--- src/rtl/rr_grant_encoder_pkg.sv ---
// Shared definitions for the round-robin grant encoder.
//   state_t : arbiter FSM encoding (IDLE, GRANT, GAP)
//   N       : number of requesters (matches the 3-to-8 decoder width)
//   IDXW    : width of a requester index, log2(N)
package rr_grant_encoder_pkg;

    localparam int N    = 8;
    localparam int IDXW = 3;

    typedef enum logic [1:0] {
        IDLE  = 2'd0,
        GRANT = 2'd1,
        GAP   = 2'd2
    } state_t;

endpackage

--- src/rtl/rr_grant_encoder_pick.sv ---
// Combinational rotating priority encoder.
// Searches R starting at ptr and wrapping modulo N. It returns the first
// requesting index.
//   R   : request vector, R[i] requests index i
//   ptr : index with the highest priority for this search
//   idx : first requesting index at or after ptr (0 when none)
//   any : at least one request is set
module rr_pick
    import rr_grant_encoder_pkg::*;
(
    input  logic [0:N-1]     R,
    input  logic [IDXW-1:0]  ptr,
    output logic [IDXW-1:0]  idx,
    output logic             any
);

    logic [IDXW-1:0] cand;

    always_comb begin
        idx  = '0;
        any  = 1'b0;
        cand = '0;
        for (int i = 0; i < N; i++) begin
            // Index arithmetic is IDXW bits wide, so ptr+i wraps 7 -> 0.
            cand = ptr + IDXW'(i);
            if (!any && R[cand]) begin
                idx = cand;
                any = 1'b1;
            end
        end
    end

endmodule

--- src/rtl/rr_grant_encoder.sv ---
// Round-robin arbiter that drives a 3-to-8 enable decoder.
// It grants one of the 8 requesters at a time. A grant ends when the
// holder asserts Done, when the holder withdraws its request, or when
// the grant has been held for MAX_HOLD cycles. A one-cycle GAP separates
// successive grants. All outputs come from registers.
//
// Handshake: a requester holds R[i] high until it sees En=1 with W=i. It
// keeps R[i] high for as long as it uses the grant. It ends the grant by
// pulsing Done, or by dropping R[i]. Done is sampled only in GRANT.
//
//   Clock     : rising-edge clock
//   Resetn    : synchronous active-low reset
//   R[0:N-1]  : request vector
//   Done      : holder releases the grant
//   W         : encoded index of the current or last grantee (decoder W)
//   En        : grant valid (decoder En)
//   Busy      : high in GRANT and GAP
//   Timeout   : one-cycle pulse after a forced release
//   dbg_state : current FSM state, for observation
module rr_grant_encoder
    import rr_grant_encoder_pkg::*;
#(
    parameter int MAX_HOLD = 16,
    parameter int CNTW     = 8
) (
    input  logic             Clock,
    input  logic             Resetn,
    input  logic [0:N-1]     R,
    input  logic             Done,
    output logic [IDXW-1:0]  W,
    output logic             En,
    output logic             Busy,
    output logic             Timeout,
    output state_t           dbg_state
);

    state_t           state, state_n;
    logic [IDXW-1:0]  ptr, ptr_n;
    logic [CNTW-1:0]  cnt, cnt_n;
    logic [IDXW-1:0]  w_n;
    logic             en_n, busy_n, timeout_n;
    logic [IDXW-1:0]  pick_idx;
    logic             pick_any;

    rr_pick u_pick (
        .R   (R),
        .ptr (ptr),
        .idx (pick_idx),
        .any (pick_any)
    );

    always_ff @(posedge Clock) begin
        if (!Resetn) begin
            state   <= IDLE;
            ptr     <= '0;
            cnt     <= '0;
            W       <= '0;
            En      <= 1'b0;
            Busy    <= 1'b0;
            Timeout <= 1'b0;
        end else begin
            state   <= state_n;
            ptr     <= ptr_n;
            cnt     <= cnt_n;
            W       <= w_n;
            En      <= en_n;
            Busy    <= busy_n;
            Timeout <= timeout_n;
        end
    end

    always_comb begin
        state_n   = state;
        ptr_n     = ptr;
        cnt_n     = cnt;
        w_n       = W;
        timeout_n = 1'b0;

        case (state)
            IDLE: begin
                if (pick_any) begin
                    state_n = GRANT;
                    w_n     = pick_idx;
                    cnt_n   = '0;
                end
            end
            GRANT: begin
                // A normal release has priority over the hold limit. If Done
                // arrives on the last allowed cycle, Timeout stays low.
                if (Done || !R[W]) begin
                    state_n = GAP;
                    ptr_n   = W + IDXW'(1);
                end else if (cnt == CNTW'(MAX_HOLD - 1)) begin
                    state_n   = GAP;
                    ptr_n     = W + IDXW'(1);
                    timeout_n = 1'b1;
                end else begin
                    cnt_n = cnt + CNTW'(1);
                end
            end
            GAP: begin
                state_n = IDLE;
            end
            default: begin
                state_n = IDLE;
            end
        endcase

        // W is not changed outside IDLE->GRANT, so it keeps the last
        // grantee while En is low.
        en_n   = (state_n == GRANT);
        busy_n = (state_n == GRANT) || (state_n == GAP);
    end

    assign dbg_state = state;

endmodule

--- config.mk ---
export PLATFORM = ihp-sg13g2
export DESIGN_NAME = rr_grant_encoder
export DESIGN_NICKNAME = d
export VERILOG_FILES = /design/src/rtl/rr_grant_encoder_pkg.sv /design/src/rtl/rr_grant_encoder_pick.sv /design/src/rtl/rr_grant_encoder.sv
export SDC_FILE = /design/constraint.sdc
export NUM_CORES = 1
export LEC_CHECK = 0
export BUFFER_PORTS_ARGS = -buffer_cell sg13g2_buf_2
export CORE_ASPECT_RATIO = 1.5
export CORE_MARGIN = 20
export CORE_UTILIZATION = 50
export CTS_CLUSTER_DIAMETER = 80
export DETAILED_ROUTE_END_ITERATION = 12
export PLACE_DENSITY = 0.72
export SLEW_MARGIN = 15
export SYNTH_ARGS = -nofsm -noshare
export SYNTH_HDL_FRONTEND = slang
export SYNTH_SLANG_ARGS = --single-unit
--- constraint.sdc ---
create_clock -name Clock -period 1.4 [get_ports Clock]
set_input_delay 0.28 -clock Clock [delete_from_list [all_inputs] [get_ports Clock]]
set_output_delay 0.28 -clock Clock [all_outputs]
set_load 0.005 [all_outputs]
Yosys cells after proc, flatten, opt, wreduce, memory -nomap -nowiden
Cells that the tools add are included.
- $add $sub $neg: 9
- $mul: 0
- div/mod/pow operators: 0
- magnitude comparators: 9
- eq/ne operators: 7
- shift-type cells: 0
- multiplexer cells: 54
- bitwise operators: 11
- reduce and logical (&&, ||, !) cells: 24
- operators by type and width (operator ; count):
    greater-or-equal comparator 4 bit (second input constant) ; 9
    NOT 3 -> 4 bit ; 9
    2-to-1 mux 3 bit ; 10
    binary-select mux 1 bit (select 3 bit) ; 9
    2-to-1 mux 1 bit ; 27
    2-to-1 mux 8 bit ; 3
    case mux 8 bit (2 select lines) ; 1
    adder 3 bit (second input constant) ; 4
    adder 8 x 1 -> 8 bit (second input constant) ; 1
    == test 8 x 4 -> 1 bit (second input constant) ; 1
    logical NOT 1 bit ; 8
    logical AND 1 bit ; 7
    adder 3 x 1 -> 3 bit (second input constant) ; 2
    adder 3 x 2 -> 3 bit (second input constant) ; 2
    2-to-1 mux 2 bit ; 3
    != test 2 bit (second input constant) ; 3
    == test 2 x 1 -> 1 bit (second input constant) ; 2
    case mux 2 bit (2 select lines) ; 1
    AND reduction 2 bit ; 2
    AND reduction 4 bit ; 1
    nonzero test 2 bit ; 2
    OR reduction 3 bit ; 1
    == test 2 bit (second input constant) ; 1
    logical NOT 2 bit ; 1
    other kinds (2) ; 4
- register bits after elaboration: 19
- latch bits: 0
- RAM bits: 0
- ROM bits: 0
- input port bits: 11
- output and inout port bits: 8
- word-level logic and storage cells: 121
- memories: 0

Longest topological paths before layout
- depth after elaboration: 30
- mapped depth: 9
- depth with buffers taken out: 8

Modules after synthesis
Synthesis repeated with hierarchy kept, for this count alone.
- cells, all modules: 242
- area, all modules: 3503.5 um^2
- modules (own cells, without submodules) (module ; times used ; cells each ; area an instance (um^2) ; seq. area each (um^2)):
    rr_grant_encoder ; 1 ; 105 ; 1767.2 ; 881.8
    rr_pick ; 1 ; 137 ; 1736.2 ; 0.0

Least setup slack after synthesis
OpenSTA, ideal clock, no wires.
- kind: input-to-reg
- start point: in R[4] (netlist bit)
- end point: reg cnt[1]
- setup time: 0.123 ns
- data arrival time: 1.329 ns
- data required time: 1.277 ns
- path slack: -0.052 ns
- stages: 9
- path buffers: 1
- path through: buf_8 > mux2_2 > mux2_1 > or3_1 > a21oi_2 > a21o_2 > nor2b_2 > o21ai_1 > a21oi_1
- word-level cells in the longest chain between the ends: 27
- elaborated cells between the ends (all ways): 54
- classes of those cells: eq/ne (2); mux (35); reduce/logical (17)
- RTL lines (what ; RTL line ; RTL):
    from (decl) ; rr_grant_encoder.sv:28 ; input logic [0:N-1] R,
    binary-select mux 1 bit (select 3 bit) ; rr_grant_encoder_pick.sv:26 ; if (!any && R[cand]) begin
    2-to-1 mux 1 bit (implied by the code) (2 in a row) ; rr_grant_encoder_pick.sv:26 ;
    2-to-1 mux 1 bit ; rr_grant_encoder_pick.sv:26 ;
    logical NOT 1 bit ; rr_grant_encoder_pick.sv:26 ;
    logical AND 1 bit ; rr_grant_encoder_pick.sv:26 ;
    2-to-1 mux 1 bit ; rr_grant_encoder_pick.sv:26 ;
    logical NOT 1 bit ; rr_grant_encoder_pick.sv:26 ;
    logical AND 1 bit ; rr_grant_encoder_pick.sv:26 ;
    [10 not listed] ; -- ;
    logical NOT 1 bit ; rr_grant_encoder_pick.sv:26 ;
    logical AND 1 bit ; rr_grant_encoder_pick.sv:26 ;
    2-to-1 mux 1 bit ; rr_grant_encoder_pick.sv:26 ;
    logical NOT 1 bit ; rr_grant_encoder_pick.sv:26 ;
    logical AND 1 bit ; rr_grant_encoder_pick.sv:26 ;
    2-to-1 mux 1 bit ; rr_grant_encoder_pick.sv:26 ;
    != test 2 bit (no line) ; -- ;
    AND reduction 4 bit (no line) * ; -- ;
    to (signal assigned) ; rr_grant_encoder.sv:64 ; cnt <= cnt_n;
    to (decl) ; rr_grant_encoder.sv:39 ; logic [CNTW-1:0] cnt, cnt_n;
Mark *: on every way between the ends. The rest lies on a longest branch, timed or not. The select of a mux whose other input is x is not followed.
A chain may end at the register's enable or synchronous reset.

Worst setup path in the final report
- start point: reg ptr[1]
- end point: reg cnt[4]
- word-level cells in the longest chain between the ends: 28
- elaborated cells between the ends (all ways): 63
- classes of those cells: add/sub (7); eq/ne (1); mux (32); bitwise (8); reduce/logical (15)
- RTL lines (what ; RTL line ; RTL):
    from (decl) ; rr_grant_encoder.sv:38 ; logic [IDXW-1:0] ptr, ptr_n;
    from (signal assigned) ; rr_grant_encoder.sv:63 ; ptr <= ptr_n;
    parallel branches: the longest is 25 deep, another holds adder 3 x 1 -> 3 bit ; -- ;
    2-to-1 mux 1 bit * ; rr_grant_encoder_pick.sv:26 ;
    != test 2 bit (no line) * ; -- ;
    AND reduction 4 bit (no line) * ; -- ;
Mark *: on every way between the ends. The select of a mux whose other input is x is not followed.

==> results.txt <==
Detailed placement finished with a half-perimeter wire length of slightly below 6 mm. The number of filler instances in the final layout is about 330. The switching part of the total is 30.0%. Across all layers, the routed design uses 1947 vias. The fraction of layout instances using a drive strength above 1 is around 18%. The number of max-fanout violations in the final report is 0. The number of different library cells used by synthesis comes to 39. In this run the remaining antenna-violating nets after routing total 0.

The CTS buffer count is 5. VDD sags by at most around 5.7 mV. The proportion of power drawn by flip-flops and latches is approximately 39%. In this run, the number of DRC markers left after iteration 0 of detailed routing was 132. The later pin in the worst-skew pair is clocked with a latency of roughly 190 ps.

The time the worst path needs with I/O delays and setup came out at approximately 1500 ps. The total routed wirelength is approximately 7.2 mm. The width of the die is roughly 110 um. The critical path is of the reg -> reg type.

The post-synthesis sequential area ratio came out at ~27%. The I/O pin count came out at 19. The area of the core is 6170 um2. The via-per-instance ratio came out at 5.85. The global-route congestion overflow total is 0. The die is between 100 and 150 um tall. The growth of design area from synthesis to finish is 30.4%.

The wire length of the first global-routing pass is 11.4 mm. The worst setup path is captured at a flip-flop. In this run the deepest clock path goes through 2 buffers. After detailed routing, the number of remaining DRC violations is 0. The root buffer cell chosen for the clock tree is buf_4. After synthesis the cells add up to about 3300 um2. The per-cell routed wire length is between 20 and 25 um.

The initial antenna violation count is 0. After detailed placement, the design holds a cell count of about 320. Cell internal power was estimated by the tool at ~1.4 mW. The global-route Metal2 utilization came out at roughly 22%.

The number of failing hold endpoints at the final stage came out at 0. The total number of yosys warnings is 1. The standard cell area after detailed placement came out at ~4000 um2.

The post-layout worst setup margin is -137 ps. The average cell area after synthesis is roughly 16 um2. Setup violations remaining at the end of the flow were counted as 12. For this run, global-route usage on Metal3 was measured as 7.99%. The final reports fail on negative setup slack. The non-filler instance count after layout came out at between 300 and 400. The worst clock skew is between 1 and 1.5 ps. Synthesis produced a netlist whose cell count is between 200 and 250. The length of the first detailed-routing pass in iterations is 4. The total clock sinks is 18. Power comes to 2.05 mW. After clock tree synthesis, the clock-pin slew on the worst setup and hold paths is approximately 40 ps. Per report_power, the combinational group accounts for just under 50% of the total.

TritonCTS built the clock tree. The post-route setup TNS came out at -1330 ps. The utilization after layout is 68.8%. For this design the total switching power over the nets is about 0.61 mW. In this run the power density over the cells is 482 nW/um2.

The floorplan step defined a die boundary enclosing approximately 15000 um2. Setup repair after global routing could not meet its margin everywhere. The standard-cell row count came out at 25.

The run finished, with violations left. The number of global-route vias before repair came out at between 1500 and 2000. During tapcell insertion the tool placed 0 well taps.

The final cycle utilization of the critical path is 110%. The global placer's final weighted congestion came out at between 0.4 and 0.5. For this run, global-route usage on Metal4 was measured as less than 1%. Summed over all cells, the static leakage comes to approximately 140 nW. The top achievable clock speed came out at about 650 MHz. The most used flip-flop cell after synthesis is dfrbpq_1. The total of flip-flops plus latches after synthesis came out at 18. Entering global routing, the biggest net connects 9 pins. Data on the critical path arrives at its endpoint at around 1600 ps.

For the pin with the worst max-slew slack, the measured transition is approximately 210 ps. The tightest min-delay check is of the in -> reg type. The worst slew margin relative to its limit is just over 90%. The worst setup path is launched from a flip-flop.

The area of all placed cells without fillers came out at roughly 4200 um2. The number of inserted diodes is 0. The net total in the final layout came out at 344. Global routing used between 7 and 8% of the available tracks across all layers. Along the worst path, the maximum fanout reaches 7.

The total of buffers placed on input and output ports is 18. The fraction of power consumed by the clock network is 12.6%. The total count of max-transition violations in the final report is 0.

The effective utilization at floorplan came out at 52.8%. The required arrival time at the worst endpoint is ~1500 ps. The clock tree synthesis step divided the H-tree into 2 levels. The most used routing layer in global routing is Metal2. The number of violations of the max-capacitance limit is 0.
power groups by stage:
stage | clock [mW] | combinational (mW) | sequential (mW)
2_1_floorplan | 0 | 0.626 | 0.800
3_3_place_gp | 0 | 0.878 | 0.811
3_5_place_dp | 0 | 0.890 | 0.814
4_1_cts | 0.261 | 0.936 | 0.806
5_1_grt | 0.284 | 1.06 | 0.808
6_report | 0.257 | 0.984 | 0.804
worst max-delay path: stages (launching register included):
cell and delay, ps:
dfrbpq_2 260, mux2_2 220, mux2_1 130, or3_1 190
a21oi_2 100, a21o_2 140, nor2b_2 190, o21ai_1 90
a21oi_1 90
cell usage in the layout (no fill, tap or decap), types with 5 or more instances in the layout:
master,netlist,layout
a21o_1,6,6
a21oi_1,23,22
a22oi_1,6,6
buf_1,3,78
buf_2,2,25
buf_4,1,6
buf_8,4,7
dfrbpq_1,18,17
inv_1,12,13
mux2_1,14,14
mux2_2,5,5
mux4_1,9,9
nand2_1,13,12
nand3_1,5,5
nand4_1,6,6
nor2_1,22,20
nor3_1,7,6
o21ai_1,12,12
tiehi,1,18
xor2_1,6,6
synth_stat cells, types with 3 or more instances:
| master | number | area share (%) |
|---|---|---|
| a22oi_1 | 6 | 2.0 |
| nor3_1 | 7 | 2.0 |
| a21oi_1 | 23 | 6.4 |
| nand2b_1 | 4 | 1.1 |
| mux2_2 | 5 | 3.1 |
| nand2_1 | 13 | 2.9 |
| nand3b_1 | 4 | 1.6 |
| a221oi_1 | 3 | 1.3 |
| nand4_1 | 6 | 2.0 |
| mux2_1 | 14 | 7.8 |
| nor4_1 | 3 | 1.0 |
| xor2_1 | 6 | 2.7 |
| nor2_1 | 22 | 4.9 |
| buf_1 | 3 | 0.67 |
| dfrbpq_1 | 18 | 27 |
| inv_1 | 12 | 2.0 |
| o21ai_1 | 12 | 3.3 |
| buf_8 | 4 | 2.9 |
| nand3_1 | 5 | 1.4 |
| a21o_1 | 6 | 2.3 |
| mux4_1 | 9 | 11 |
| nor2b_1 | 4 | 1.1 |
cells by family after synthesis:
kind of cell              Yosys count  share of synthesized area, %
AOI/OAI and AO/OA                  52                          16.3
xor gates and xnor gates            7                          3.12
buffers and inverters              25                          9.59
DFF                                18                          27.1
muxes                              28                          21.4
other                               1                         0.223
and+or+nand+nor                    79                          22.2
area by class of cell:
class	instances	area [um2]	share of cell area, %
inverter	13	85.3	2.01
clock inverter	2	10.9	0.256
multi-input combinational	166	2090	49.2
sequential	18	884	20.8
tie	18	131	3.08
clock buffer	5	72.6	1.71
timing repair buffer	111	973	22.9
flip-flops by register name, indices dropped and copies added, names as in the netlist:
name and count:
Busy 1, Timeout 1, W 3, cnt 8, dbg_state 2, ptr 3
layer usage:
metal | up-vias | routed length, um
Metal3 | 81 | 2300
Metal4 | 3 | 484
Metal2 | 852 | 4440
Metal5 | - | 11
Metal1 | 1011 | -
path summary, 6_finish.rpt:
| path | from | endpoint | slack (ps) | cells past startpoint |
|---|---|---|---|---|
| worst min register to register | cnt[2] | cnt[2] | 330 | 2 |
| worst max register to register | ptr[1] | cnt[4] | -140 | 8 |
| worst min-delay path | Resetn | W[2] | 280 | 3 |
| worst max-delay path | ptr[1] | cnt[4] | -140 | 8 |
timing repair:
action                                 CTS  global route
gates cloned                             0             0
gates resized for setup                  7            10
hold buffers                             0             0
setup buffers                            6             5
endpoints found under the hold margin    0             0
setup endpoints to repair               12            16
pin swaps                                5             9
stage by stage:
| step | setup WS [ps] | hold slack (ps) |
|---|---|---|
| after floorplan | -18.7 | 295 |
| after global placement | -151 | 320 |
| after detailed placement | -198 | 316 |
| after CTS | -152 | 278 |
| after global routing | -220 | 284 |
| final | -137 | 285 |
Note: power is estimated with default switching activity, not from simulation.
